File: src/rtl/adder_12in_1bit_if.sv
// Operand/result bundle for the 12-input popcount adder.
// master drives the operand side, slave is the adder itself.
interface adder_12in_1bit_if #(
  parameter int WIDTH_IN  = 12,
  parameter int WIDTH_OUT = 4
);
  logic                i_valid;
  logic [WIDTH_IN-1:0] i_a;
  logic [WIDTH_OUT:0]  o_sum;
  logic                o_valid;

  modport master (output i_valid, output i_a, input o_sum, input o_valid);
  modport slave  (input i_valid, input i_a, output o_sum, output o_valid);
endinterface

File: src/rtl/adder_12in_1bit.sv
// Pipelined ones-count of a 12-bit vector.
// Stage 1: one full adder per 3-bit group (carry-save).
// Stage 2: second FA level plus ripple adder into the registered result.
// Optional macro ADDER_12IN_1BIT_REG_IN_EN adds an input register stage
// (latency 3 instead of 2); results are otherwise identical.

module adder_12in_1bit_fa (
  input  logic a,
  input  logic b,
  input  logic ci,
  output logic s,
  output logic co
);
  assign s  = a ^ b ^ ci;
  assign co = (a & b) | (ci & (a ^ b));
endmodule

module adder_12in_1bit #(
  parameter int WIDTH_IN  = 12,
  parameter int WIDTH_OUT = 4
) (
  input  logic               i_clk,
  input  logic               i_rst,
  adder_12in_1bit_if.slave   bus
);
  localparam int NUM_GRP = WIDTH_IN / 3;

  // The compressor tree below is laid out for exactly four 3-bit groups.
  if (WIDTH_IN != 12 || WIDTH_OUT < 3) begin : g_bad_cfg
    $error("adder_12in_1bit: tree supports WIDTH_IN=12, WIDTH_OUT>=3 only");
  end

`ifdef ADDER_12IN_1BIT_REG_IN_EN
  localparam int STAGES = 3;
`else
  localparam int STAGES = 2;
`endif

  // vld_all[0] is the live input strobe, [STAGES:1] are registered.
  logic [STAGES:1] vld_pipe;
  logic [STAGES:0] vld_all;
  logic            v_s1;   // operand entering stage 1 is valid
  logic            v_s2;   // stage-1 registers hold a valid operand

  assign vld_all = {vld_pipe, bus.i_valid};
  assign v_s1    = vld_all[STAGES-2];
  assign v_s2    = vld_all[STAGES-1];

  // Valid shift register; reset drops everything in flight.
  always_ff @(posedge i_clk or posedge i_rst) begin
    if (i_rst) vld_pipe <= '0;
    else       vld_pipe <= vld_all[STAGES-1:0];
  end

  logic [WIDTH_IN-1:0] a_s1;

`ifdef ADDER_12IN_1BIT_REG_IN_EN
  logic [WIDTH_IN-1:0] a_in_q;

  // Input register; only captures on valid so idle X never enters.
  always_ff @(posedge i_clk or posedge i_rst) begin
    if (i_rst)            a_in_q <= '0;
    else if (bus.i_valid) a_in_q <= bus.i_a;
  end

  assign a_s1 = a_in_q;
`else
  assign a_s1 = bus.i_a;
`endif

  // ---------------- stage 1: per-group full adders ----------------
  logic [NUM_GRP-1:0] grp_s, grp_c;
  logic [NUM_GRP-1:0] s_q, c_q;

  for (genvar g = 0; g < NUM_GRP; g++) begin : g_grp
    adder_12in_1bit_fa u_fa (
      .a  (a_s1[3*g]),
      .b  (a_s1[3*g+1]),
      .ci (a_s1[3*g+2]),
      .s  (grp_s[g]),
      .co (grp_c[g])
    );
  end

  // Capture group sums/carries; held on bubbles so X can't leak forward.
  always_ff @(posedge i_clk or posedge i_rst) begin
    if (i_rst) begin
      s_q <= '0;
      c_q <= '0;
    end else if (v_s1) begin
      s_q <= grp_s;
      c_q <= grp_c;
    end
  end

  // ---------------- stage 2: second FA level + ripple ----------------
  // Weights: s_q bits are 1, c_q bits are 2.
  logic a_s, a_c;  // FA(s0,s1,s2): a_s w1, a_c w2
  logic b_s, b_c;  // FA(c0,c1,c2): b_s w2, b_c w4
  logic d_s, d_c;  // FA(a_c,b_s,c3): d_s w2, d_c w4

  adder_12in_1bit_fa u_fa_s (.a(s_q[0]), .b(s_q[1]), .ci(s_q[2]), .s(a_s), .co(a_c));
  adder_12in_1bit_fa u_fa_c (.a(c_q[0]), .b(c_q[1]), .ci(c_q[2]), .s(b_s), .co(b_c));
  adder_12in_1bit_fa u_fa_m (.a(a_c),    .b(b_s),    .ci(c_q[3]), .s(d_s), .co(d_c));

  // Two remaining operands: {b_c,d_s,a_s} + {d_c,0,s3}, zero-extended.
  logic [WIDTH_OUT-1:0] op_x, op_y;
  always_comb begin
    op_x      = '0;
    op_y      = '0;
    op_x[2:0] = {b_c, d_s, a_s};
    op_y[2:0] = {d_c, 1'b0, s_q[3]};
  end

  logic [WIDTH_OUT:0] rc;     // rc[i] is the carry into bit i
  logic [WIDTH_OUT:0] sum_d;

  assign rc[0] = 1'b0;
  for (genvar i = 0; i < WIDTH_OUT; i++) begin : g_rip
    adder_12in_1bit_fa u_fa (
      .a  (op_x[i]),
      .b  (op_y[i]),
      .ci (rc[i]),
      .s  (sum_d[i]),
      .co (rc[i+1])
    );
  end
  assign sum_d[WIDTH_OUT] = rc[WIDTH_OUT];

  logic [WIDTH_OUT:0] sum_q;

  // Result register updates only on a valid operand, otherwise holds.
  always_ff @(posedge i_clk or posedge i_rst) begin
    if (i_rst)     sum_q <= '0;
    else if (v_s2) sum_q <= sum_d;
  end

  assign bus.o_sum   = sum_q;
  assign bus.o_valid = vld_pipe[STAGES];
endmodule

File: src/flat_wrapper.sv
// flat-port wrapper written by rule: the top's interface ports become plain ports
module adder_12in_1bit_flat 
#(
  parameter int WIDTH_IN  = 12,
  parameter int WIDTH_OUT = 4
)
  (i_clk, i_rst, bus_i_valid, bus_i_a, bus_o_sum, bus_o_valid);
  adder_12in_1bit_if #(.WIDTH_IN(WIDTH_IN), .WIDTH_OUT(WIDTH_OUT)) bus_i ();
  input  logic i_clk;
  input  logic i_rst;
  input wire logic [$bits(bus_i.i_valid)-1:0] bus_i_valid;
  input wire logic [$bits(bus_i.i_a)-1:0] bus_i_a;
  output wire logic [$bits(bus_i.o_sum)-1:0] bus_o_sum;
  output wire logic [$bits(bus_i.o_valid)-1:0] bus_o_valid;
  assign bus_i.i_valid = bus_i_valid;
  assign bus_i.i_a = bus_i_a;
  assign bus_o_sum = bus_i.o_sum;
  assign bus_o_valid = bus_i.o_valid;
  adder_12in_1bit #(.WIDTH_IN(WIDTH_IN), .WIDTH_OUT(WIDTH_OUT)) u_core (.i_clk(i_clk), .i_rst(i_rst), .bus(bus_i));
endmodule
File: config.mk
export PLATFORM = ihp-sg13g2
export DESIGN_NAME = adder_12in_1bit_flat
export DESIGN_NICKNAME = d
export VERILOG_FILES = /design/src/rtl/adder_12in_1bit_if.sv /design/src/rtl/adder_12in_1bit.sv /design/src/flat_wrapper.sv
export SDC_FILE = /design/constraint.sdc
export NUM_CORES = 1
export LEC_CHECK = 0
export ABC_CLOCK_PERIOD_IN_PS = 1200
export BUFFER_PORTS_ARGS = -buffer_cell sg13g2_buf_2
export CAP_MARGIN = 20
export CORE_AREA = 18 18 81 84
export DETAILED_ROUTE_END_ITERATION = 12
export DIE_AREA = 0 0 99 102
export PLACE_DENSITY = 0.68
export SLEW_MARGIN = 15
export SYNTH_ARGS = -nofsm -noshare
export SYNTH_HDL_FRONTEND = slang
export SYNTH_SLANG_ARGS = --single-unit
File: constraint.sdc
create_clock -name i_clk -period 1.2 [get_ports i_clk]
set_input_delay 0.24 -clock i_clk [delete_from_list [all_inputs] [get_ports i_clk]]
set_output_delay 0.24 -clock i_clk [all_outputs]
set_load 0.005 [all_outputs]
; Word level (Yosys, flattened, before mapping)
; Index checks and enable logic that the tools add are counted.
; Widths: inputs -> output; s select.
[word_totals]
reg_bits = 14
out_inout_bits = 6
input_bits = 15
wordCells = 48
[classes]
bitwise_logic = 44
[op_table]
columns = operator, n
row1 = $and 1x1->1, 18
row2 = $xor 1x1->1, 18
row3 = $or 1x1->1, 8

; Logic depth before layout (Yosys ltp)
; Gate-level depths: netlist (run 1).
[depth]
depth_word = 9
ltp_mapped = 7
mapped_depth_nobuf = 6

; By module
; Synthesis (run 1) repeated with hierarchy kept, for this count alone.
[unflattened]
hier_cells = 86
hier_area_um2 = 1607.6
[by_module_without_submodules]
columns = mod, area_each_um2, n_inst, cells_per_inst
row1 = adder_12in_1bit, 1028.8, 1, 31
row2 = adder_12in_1bit_fa, 52.6, 11, 5

; Least setup slack after synthesis (run 1)
; Ideal clock, no wire load.
[synth_path]
path_kind = reg-to-reg
start = register u_core.s_q[3]
end = register u_core.sum_q[3], in the netlist u_core.bus.o_sum[3]
path_slack_ps = 144
arrival_time_ps = 934
path_buffers = 1
period_less_slack_ps = 1056
t_required_ps = 1078
stages_incl_launch_ff = 8
path_cell_list = dfrbpq_1 > buf_8 > nor2_1 > a221oi_1 > o21ai_1 > a21oi_1 > or4_1 > mux2_1
[synth_via]
elab_chain_cells = 4
[synth_rtl]
columns = item, line
row1 = "start, declared", adder_12in_1bit.sv:73  ; logic [NUM_GRP-1:0] s_q, c_q;
row2 = "start signal, assigned", adder_12in_1bit.sv:91  ; s_q <= grp_s;
row3 = $and 1x1->1 (3 in series), adder_12in_1bit.sv:15  ; assign co = (a & b) | (ci & (a ^ b));
row4 = $or 1x1->1, adder_12in_1bit.sv:15
row5 = "end signal, assigned", adder_12in_1bit.sv:135  ; else if (v_s2) sum_q <= sum_d;
row6 = "end, declared", adder_12in_1bit.sv:130  ; logic [WIDTH_OUT:0] sum_q;
; Every way passes these cells.
; A chain may end at the register's enable or synchronous reset.

; Final worst setup path (run 1)
; Same ends and word-level chain as after synthesis.

==> impl_metrics.yaml, run 1 <==
clocking:
  cts_tree: "done"
  clkTransAtPathRegs_ns: 0.07
  clock_sinks: 14
  clk_latency_ns: 0.17
  cts_buffer_depth: 2
  cts-root-buf: "buf_2"
  htree_levels: 1
  numCtsBuffers: 3
  cts_hold_buf: 0
flow_run:
  maxCapViolations: 0
synthesis:
  synth_compound_area_share_pct: 16.46
  synthCells: 121
  synth_comb_area_leader: "simple AND/OR/NAND/NOR gates"
  ys_ff_latch: 14
  synth_nets: 136
  synthMuxAreaShare_pct: 5.183
  synthSimpleGateAreaFrac_pct: 20.43
  yosysWarnings: 1
  synth_xor_area_share_pct: 13.01
  seq_area_frac_synth_pct: 38.41
  syn-cell-area_sq_um: 1785
  syn_avg_cell_area_sq_um: 14.76
  ys_types: 26
finish:
  insertedDiodeCount: 0
  syn_to_final_growth_pct: 16.67
  stdcell_count: 156
  drive_gt1_share_pct: 23.72
  fin_util_pct: 51.95
  final_common_cell: "buf_2"
  nNetsFinal: 173
  finalInstanceArea_sq_um: 2083
  final_cell_mix: "buf_2 (26), nor2_1 (18), xnor2_1 (15)"
  fillCellCount: 227
worst_setup_path:
  crit_chain: "buf_1 > nor3_1 > a221oi_1 > buf_2 > o21ai_1 > a21oi_1 > or4_1 > mux2_1"
  crit_fanout: 6
  slowest_stage: "dfrbpq_2"
  regToRegSetupSlack_ns: 0.04
  critPathRequiredTime_ns: 1.26
  worstRegToRegCells: 8
  path_buf_inv: 2
  critPathTopFamily: "simple AND/OR/NAND/NOR gates"
  arrival_ns: 1.22
  worstSetupPathType: "reg -> reg"
  cp.depth: 8
  cp-end-kind: "register"
  start_kind: "register"
  crit_path_max_incr_delay_ns: 0.23
sta:
  skew_ns: 0.002505
  tightest_slew_ns: 0.2046
  period_needed_ns: 1.161
  finalHoldViolCount: 0
  final_max_slew_viol_count: 0
  drv_fanout: 0
  setup-violations-final: 0
  holdWs_ns: 0.2096
  fin_ws_ns: 0.03945
  min_period_over_period_pct: 96.71
  max_freq_mhz: 861.7
  slew_headroom_pct: 91.84
drt:
  drc: 0
  drt_iter0_drc: 128
  vias: 903
  routed-wl-metal4_microns: 177
  wl_microns: 3167
  wl_metal2_microns: 1739
  viasPerCell: 5.788
  ant_nets: 0
  drtPass1Iterations: 4
  routed-wl-metal3_microns: 1249
  wl_per_cell_microns: 20.30
grt:
  grt_pass1_wl_microns: 5047
  grt_usage_pct: 4.495
  grt.overflow.total: 0
  grt_pass1_vias: 871
  grt_max_degree: 9
  antenna_found_initial: 0
pwr:
  p_int_mw: 1.004
  vdd_drop_max_v: 0.004363
  p_leak_nw: 132.4
  power_switching_share_pct: 25.15
  comb_power_share_pct: 30.7
  clkPwrFrac_pct: 10.2
  seq_power_share_pct: 59.1
  p_switching_mw: 0.3375
  powerDensity_nw_per_um2: 644.1
placed_design:
  gp_congestion: 0.4911
  dp_hpwl_microns: 2420
  port_buffers: 19
  postPlaceCellArea_sq_um: 1952
  dp_cells: 143
  place_ws_ns: -0.07583
run_status:
  run_status: "finished, final reports clean"
floorplanning:
  die-area_sq_um: 10100
  start_util_pct: 44.52
  core_sq_um: 4010
  die_x_microns: 99
  num_rows: 17
  pin_count: 21
  n_tap_cell: 0
  die_y_microns: 102
min_path:
  holdPathStages: 1
  hold_class: "in -> reg"
sequential cells by signal, summed over array words and instances (netlist names):
register,count
u_core.vld_pipe,2
u_core.s_q,4
u_core.c_q,4
u_core.bus.o_sum,4
per-stage QoR:
step / power, mW / setup TNS, ns
finish: 1.342 / 0
global route: 1.430 / -0.03727
CTS: 1.311 / 0
detailed placement: 1.170 / -0.07583
global placement: 1.158 / -0.02300
floorplan: 1.069 / 0
logic make-up after synthesis:
kind of cell | Yosys count
AND/OR/NAND/NOR | 43
XOR/XNOR | 16
multiplexers | 5
flip-flops | 14
buffers and inverters | 12
AO/OA/AOI/OAI | 30
other | 1
final timing paths:
check / end / from
max in group asynchronous: u_core.s_q[1]$_DFFE_PP0P_ / i_rst
hold reg to reg: u_core.bus.o_sum[2]$_DFFE_PP0P_ / u_core.bus.o_sum[2]$_DFFE_PP0P_
setup reg to reg: u_core.bus.o_sum[3]$_DFFE_PP0P_ / u_core.s_q[3]$_DFFE_PP0P_
hold / removal: u_core.vld_pipe[1]$_DFF_PP0_ / bus_i_valid
setup / recovery: u_core.bus.o_sum[3]$_DFFE_PP0P_ / u_core.s_q[3]$_DFFE_PP0P_
min in group asynchronous: u_core.bus.o_sum[1]$_DFFE_PP0P_ / i_rst
cell usage after synthesis:
| master | number | area (sq um) |
|---|---|---|
| nor2_1 | 18 | 130.6 |
| xnor2_1 | 15 | 217.7 |
| a21oi_1 | 14 | 127.0 |
| dfrbpq_1 | 14 | 685.8 |
| o21ai_1 | 11 | 99.79 |
| nand2_1 | 8 | 58.06 |
| inv_1 | 7 | 38.10 |
| mux2_1 | 4 | 72.58 |
| nor3_1 | 4 | 36.29 |
| a21o_1 | 3 | 38.10 |
| nand2b_1 | 3 | 27.22 |
| a221oi_1 | 2 | 29.03 |
| and2_1 | 2 | 18.14 |
| buf_1 | 2 | 14.52 |
| buf_8 | 2 | 47.17 |
| or2_1 | 2 | 18.14 |
| buf_2 | 1 | 9.072 |
| mux2_2 | 1 | 19.96 |
| nand2_2 | 1 | 10.89 |
| nand3_1 | 1 | 9.072 |
| nand4_1 | 1 | 10.89 |
| nor2b_1 | 1 | 9.072 |
| nor4_2 | 1 | 21.77 |
| or4_1 | 1 | 14.52 |
| tielo | 1 | 7.258 |
| xor2_1 | 1 | 14.52 |
layer usage:
| metal | GRT usage (%) | up-vias | share of wire, % |
|---|---|---|---|
| Metal3 | 6.540 | 28 | 39 |
| Metal5 | 0 | - | 0 |
| Metal2 | 11.52 | 389 | 55 |
| Metal4 | 0.4701 | 0 | 5.6 |
| Metal1 | - | 486 | - |
cell type report:
cell class	instances	area (sq um)	area share, %
repair buffers	37	324.8	15.59
flip-flops and latches	14	693.1	33.28
tie cells	1	7.258	0.3484
clock buffers	3	27.22	1.307
inverters	7	38.10	1.829
multi-input cells	94	992.5	47.65
power groups by stage:
stage / clock network (mW) / registers, mW / logic, mW
final: 0.137 / 0.793 / 0.412
after global routing: 0.163 / 0.803 / 0.464
after CTS: 0.143 / 0.791 / 0.376
after detailed placement: 0 / 0.803 / 0.368
after global placement: 0 / 0.802 / 0.356
after floorplan: 0 / 0.789 / 0.280
timing repair:
action                     CTS  global route
hold endpoints to repair     0             0
setup buffers                2             8
gates resized for setup      0             8
setup endpoints to repair    1             3
pin swaps                    2             2
Note: power is estimated with default switching activity, not from simulation.
==> run 2, diff against run 1 <==
--- a/config.mk
+++ b/config.mk
@@ -5,13 +5,13 @@
 export SDC_FILE = /design/constraint.sdc
 export NUM_CORES = 1
 export LEC_CHECK = 0
+export ABC_AREA = 1
 export ABC_CLOCK_PERIOD_IN_PS = 1200
-export BUFFER_PORTS_ARGS = -buffer_cell sg13g2_buf_2
+export BUFFER_PORTS_ARGS = -buffer_cell sg13g2_buf_1
 export CAP_MARGIN = 20
 export CORE_AREA = 18 18 81 84
 export DETAILED_ROUTE_END_ITERATION = 12
 export DIE_AREA = 0 0 99 102
-export PLACE_DENSITY = 0.68
 export SLEW_MARGIN = 15
 export SYNTH_ARGS = -nofsm -noshare
 export SYNTH_HDL_FRONTEND = slang
==> impl_metrics.yaml, run 2 <==
floorplanning:
  die-area_sq_um: 10100
  die_y_microns: 102
  num_rows: 17
  start_util_pct: 36.15
  die_x_microns: 99
  pin_count: 21
  n_tap_cell: 0
  core_sq_um: 4010
run_status:
  run_status: "finished, final reports clean"
clocking:
  cts_setup_buffers: 0
  cts-root-buf: "buf_2"
  cts_tree: "done"
  cts_hold_buf: 0
  clkTransAtPathRegs_ns: 0.07
  clk_latency_ns: 0.17
  htree_levels: 1
  cts_resized: 0
  cts_buffer_depth: 2
  numCtsBuffers: 3
  clock_sinks: 14
synthesis:
  synthTopCellsByCount: "inv_1 (15), nand2_1 (15), dfrbpq_1 (14)"
  seq_area_frac_synth_pct: 47.32
  synthSimpleGateAreaFrac_pct: 19.03
  ys.flop_type: "dfrbpq_1"
  synth_nets: 114
  synth_xor_area_share_pct: 13.02
  syn_avg_cell_area_sq_um: 14.64
  synthCells: 99
  syn-cell-area_sq_um: 1450
  yosysTopAreaCell: "dfrbpq_1"
  ys_ff_latch: 14
  yosysWarnings: 1
  synth_compound_area_share_pct: 12.25
  ys_types: 17
  synth_area_leaders: "dfrbpq_1 (47%), xnor2_1 (9.0%), nand2_1 (7.5%)"
  synth_top_area_share_pct: 47.32
  synthMuxAreaShare_pct: 0
  synth_comb_area_leader: "simple AND/OR/NAND/NOR gates"
drt:
  wl_per_cell_microns: 17.96
  routed-wl-metal4_microns: 29
  drc: 0
  ant_nets: 0
  wl_microns: 2173
  vias: 632
  drtPass1Iterations: 4
  drt_iter0_drc: 48
  viasPerCell: 5.223
  routed-wl-metal3_microns: 1074
  wl_metal2_microns: 1069
min_path:
  holdPathStages: 1
  min_delay_worst_endpoint: "u_core.vld_pipe[1]$_DFF_PP0_"
  hold_start: "bus_i_valid"
  hold_class: "in -> reg"
sta:
  max_freq_mhz: 969.6
  fin_ws_ns: 0.1686
  slew_headroom_pct: 93.16
  skew_ns: 0.002891
  drv_fanout: 0
  rsz0062_at_grt: "no"
  setup-violations-final: 0
  period_needed_ns: 1.031
  tightest_slew_ns: 0.1716
  final_max_slew_viol_count: 0
  min_period_over_period_pct: 85.95
  finalHoldViolCount: 0
  setup_tns_ns: 0
finish:
  final_cell_mix: "buf_1 (20), inv_1 (15), nand2_1 (15)"
  nNetsFinal: 138
  drive_gt1_share_pct: 12.40
  insertedDiodeCount: 0
  syn_to_final_growth_pct: 11.89
  final_common_cell: "buf_1"
  finalInstanceArea_sq_um: 1622
  fillCellCount: 268
grt:
  grt_pass1_vias: 697
  grt.overflow.total: 0
  grt_max_degree: 9
  grt_pass1_wl_microns: 3924
  grt_usage_pct: 3.390
  antenna_found_initial: 0
pwr:
  powerDensity_nw_per_um2: 713.2
  seq_power_share_pct: 65.6
  clkPwrFrac_pct: 11.6
  comb_power_share_pct: 22.7
  power.total_mw: 1.157
  p_switching_mw: 0.2647
  p_leak_nw: 152.1
  vdd_drop_max_v: 0.004686
  p_int_mw: 0.8921
  power_switching_share_pct: 22.88
placed_design:
  dp_hpwl_microns: 1873
  postPlaceCellArea_sq_um: 1589
  gp_congestion: 0.5506
  place_ws_ns: 0.1320
  port_buffers: 19
worst_setup_path:
  worstRegToRegCells: 11
  arrival_ns: 1.09
  regToRegSetupSlack_ns: 0.17
  r2r_start: "u_core.c_q[0]$_DFFE_PP0P_"
  cp-end-kind: "register"
  critPathRequiredTime_ns: 1.26
  crit_fanout: 3
  worstSetupPathType: "reg -> reg"
  start_kind: "register"
  worstReg2RegEnd: "u_core.bus.o_sum[2]$_DFFE_PP0P_"
flow_run:
  maxCapViolations: 0
run 2: cell count changes after synthesis, sizes merged, moves of 3 or more:
cell,previous run,this run
nand2,9,19
nor2,18,9
a21oi,14,11
mux2,5,0
nand3,1,6
xor2,1,4
a21o,3,0
o21ai,11,2
nor3,4,0
inv,7,17
buf,5,2
nand2b,3,0
xnor2,15,9
a22oi,0,5
run 2: metrics by stage:
stage          instances  util [%]  hold WS (ns)
6_report             121     40.45        0.1711
5_1_grt              121     40.45        0.1567
4_1_cts              121     40.32        0.1647
3_5_place_dp         118     39.64        0.2647
3_3_place_gp         118     39.64        0.2629
2_1_floorplan         99         -        0.2431
run 2: how the worst max path moves through the flow:
| stage | from | endpoint | slack (ns) | cells after the start |
|---|---|---|---|---|
| floorplan | u_core.c_q[1]$_DFFE_PP0P_ | u_core.bus.o_sum[2]$_DFFE_PP0P_ | 0.25 | 10 |
| global placement | u_core.c_q[1]$_DFFE_PP0P_ | u_core.bus.o_sum[2]$_DFFE_PP0P_ | 0.18 | 10 |
| detailed placement | u_core.c_q[1]$_DFFE_PP0P_ | u_core.bus.o_sum[2]$_DFFE_PP0P_ | 0.13 | 10 |
| CTS | u_core.c_q[1]$_DFFE_PP0P_ | u_core.bus.o_sum[2]$_DFFE_PP0P_ | 0.11 | 10 |
| global route | u_core.c_q[0]$_DFFE_PP0P_ | u_core.bus.o_sum[2]$_DFFE_PP0P_ | 0.0001 | 11 |
| finish | u_core.c_q[0]$_DFFE_PP0P_ | u_core.bus.o_sum[2]$_DFFE_PP0P_ | 0.17 | 11 |
run 2: metal layers:
layer | vias to the layer above | part of all wire (%) | GRT usage (%)
Metal1 | 367 | - | -
Metal2 | 259 | 49 | 7.992
Metal3 | 6 | 49 | 5.760
Metal4 | 0 | 1.3 | 0
Metal5 | - | 0 | 0
run 2: power groups by stage:
stage | clock [mW] | combinational (mW) | sequential [mW]
after floorplan | 0 | 0.191 | 0.765
after global placement | 0 | 0.261 | 0.766
after detailed placement | 0 | 0.266 | 0.769
after CTS | 0.144 | 0.267 | 0.757
after global routing | 0.159 | 0.310 | 0.768
final | 0.135 | 0.263 | 0.759
run 2: cells by family (layout without fill, tap and decap cells):
family          after synthesis  count (layout)
other cells                   1               1
xor+xnor                     13              13
compound gates               18              18
flops                        14              14
simple gates                 34              34
buf+inv                      19              41
run 2: area by class of cell:
cell class | count | area [sq um] | share of cell area (%)
sequential | 14 | 691.3 | 42.62
tie | 1 | 7.258 | 0.4474
clock buffer | 3 | 27.22 | 1.678
multi-input combinational | 65 | 642.3 | 39.60
timing repair buffer | 21 | 154.2 | 9.508
inverter | 17 | 99.79 | 6.152
run 2: worst max-delay path, cell delays in order (launching register included):
cell and delay, ns:
dfrbpq_2 0.22, inv_2 0.04, nand2_2 0.03, nand3_1 0.12
nand3_1 0.10, nand2_1 0.07, nand2_1 0.05, nand2_1 0.06
nor2_1 0.08, nand2_2 0.07, nand3_1 0.04, nand2_1 0.04
==> run 3, diff against run 2 <==
==> constraint.sdc (replaced) <==
create_clock -name i_clk -period 1.2 [get_ports i_clk]
set_input_delay 0.18 -clock i_clk [delete_from_list [all_inputs] [get_ports i_clk]]
set_output_delay 0.18 -clock i_clk [all_outputs]
set_load 0.005 [all_outputs]
==> impl_metrics.yaml, run 3 (synthesized netlist as in run 2, its figures left out) <==
run_status:
  run_status: "finished, final reports clean"
placed_design:
  postPlaceCellArea_sq_um: 1589
  gp_congestion: 0.5505
  place_ws_ns: 0.1290
  dp_hpwl_microns: 1914
  port_buffers: 19
worst_setup_path:
  path_buf_inv: 1
  crit_fanout: 3
  critPathTopFamily: "simple AND/OR/NAND/NOR gates"
  cp-end-kind: "register"
  crit_path_max_incr_delay_ns: 0.23
  crit_chain: "inv_4 > nand2_2 > nand3_1 > nand3_1 > nand2_1 > nand2_1 > nand2_1 > nor2_2 > nand2_2 > nand3_1 > nand2_1"
  cpMostUsedCell: "nand2_1"
  critPathRequiredTime_ns: 1.27
  start_kind: "register"
  worstSetupPathType: "reg -> reg"
  arrival_ns: 1.13
  slowest_stage: "dfrbpq_2"
drt:
  ant_nets: 0
  viasPerCell: 5.631
  drtPass1Iterations: 4
  drc: 0
  drt_iter0_drc: 83
  vias: 687
  wl_microns: 2306
  wl_per_cell_microns: 18.90
floorplanning:
  die_x_microns: 99
  start_util_pct: 36.15
  die_y_microns: 102
  core_sq_um: 4010
  pin_count: 21
  num_rows: 17
  n_tap_cell: 0
  die-area_sq_um: 10100
finish:
  syn_to_final_growth_pct: 12.52
  register_area_sq_um: 689.5
  insertedDiodeCount: 0
  finalInstanceArea_sq_um: 1631
  fillCellCount: 268
  final_common_cell: "buf_1"
  final_cell_mix: "buf_1 (21), inv_1 (15), nand2_1 (15)"
  drive_gt1_share_pct: 12.30
  multi_input_area_sq_um: 645.9
  nNetsFinal: 139
clocking:
  clkTransAtPathRegs_ns: 0.08
  numCtsBuffers: 3
  cts_buffer_depth: 2
  cts_tree: "done"
  clk_latency_ns: 0.17
  cts_hold_buf: 0
  htree_levels: 1
  cts-root-buf: "buf_2"
  clock_sinks: 14
pwr:
  vdd_drop_max_v: 0.009741
  powerDensity_nw_per_um2: 720.4
  p_leak_nw: 151.4
grt:
  antenna_found_initial: 0
  gr-usage-metal2_pct: 8.322
  grt_pass1_wl_microns: 3967
  grt_usage_pct: 3.442
  grt.overflow.total: 0
  grtUsagemetal4_pct: 0
  grt_max_degree: 9
  top_usage_layer: "Metal2"
  use_metal3_pct: 5.686
  grt_pass1_vias: 715
sta:
  final_max_slew_viol_count: 0
  slew_headroom_pct: 92.40
  fin_ws_ns: 0.1439
  rsz0062_at_grt: "no"
  holdWs_ns: 0.1085
  tightest_slew_ns: 0.1906
  finalHoldViolCount: 0
  setup_tns_ns: 0
  skew_ns: 0.0003222
  period_needed_ns: 1.056
  min_period_over_period_pct: 88.01
  setup-violations-final: 0
  max_freq_mhz: 946.9
  drv_fanout: 0
flow_run:
  maxCapViolations: 0
min_path:
  hold_class: "in -> reg"
## run 3: cell types whose count changed in the layout (fill, tap and decap cells not counted)
cell / before / now
nor2_1: 8 / 7
dfrbpq_2: 3 / 2
buf_1: 20 / 21
dfrbpq_1: 11 / 12
nor2_2: 1 / 2
## run 3: final timing paths
path | startpoint | to | slack [ns] | depth (start not counted)
worst max-delay path | u_core.c_q[1]$_DFFE_PP0P_ | u_core.bus.o_sum[2]$_DFFE_PP0P_ | 0.14 | 11
worst min-delay path | bus_i_valid | u_core.vld_pipe[1]$_DFF_PP0_ | 0.11 | 1
worst max register to register | u_core.c_q[1]$_DFFE_PP0P_ | u_core.bus.o_sum[2]$_DFFE_PP0P_ | 0.14 | 11
worst min register to register | u_core.vld_pipe[1]$_DFF_PP0_ | u_core.vld_pipe[2]$_DFF_PP0_ | 0.28 | 0
max in group asynchronous | i_rst | u_core.c_q[2]$_DFFE_PP0P_ | 0.65 | 3
min in group asynchronous | i_rst | u_core.vld_pipe[2]$_DFF_PP0_ | 0.35 | 2
## run 3: cell type report
class / instances / area share (%)
Tie cell: 1 / 0.4449
Multi-Input combinational cell: 65 / 39.60
Sequential cell: 14 / 42.27
Inverter: 17 / 6.118
Timing Repair Buffer: 22 / 9.900
Clock buffer: 3 / 1.669
## run 3: repair_timing
| action | 4_1_cts | 5_1_grt |
|---|---|---|
| gates resized for setup | 0 | 3 |
| setup endpoints to repair | 0 | 2 |
| setup buffers | 0 | 1 |
## run 3: power breakdown
part,switching (mW),internal [mW]
logic,0.157,0.118
clock network,0.0919,0.0505
registers,0.0334,0.724
## run 3: stage by stage
stage                     instances  power (mW)  util (%)
after floorplan                  99      0.9556         -
after global placement          118       1.027     39.64
after detailed placement        118       1.038     39.64
after CTS                       121       1.173     40.32
after global routing            122       1.250     40.68
final                           122       1.175     40.68
## run 3: worst register-to-register path, stage by stage (launching register included)
cell and delay [ns]:
dfrbpq_2 0.23, inv_4 0.03, nand2_2 0.03, nand3_1 0.11, nand3_1 0.10, nand2_1 0.07
nand2_1 0.05, nand2_1 0.09, nor2_2 0.08, nand2_2 0.07, nand3_1 0.05, nand2_1 0.05
## run 3: per-layer routing
metal / wire, microns / share of wire, %
Metal5: 0 / 0
Metal4: 56 / 2.4
Metal3: 1103 / 48
Metal2: 1146 / 50
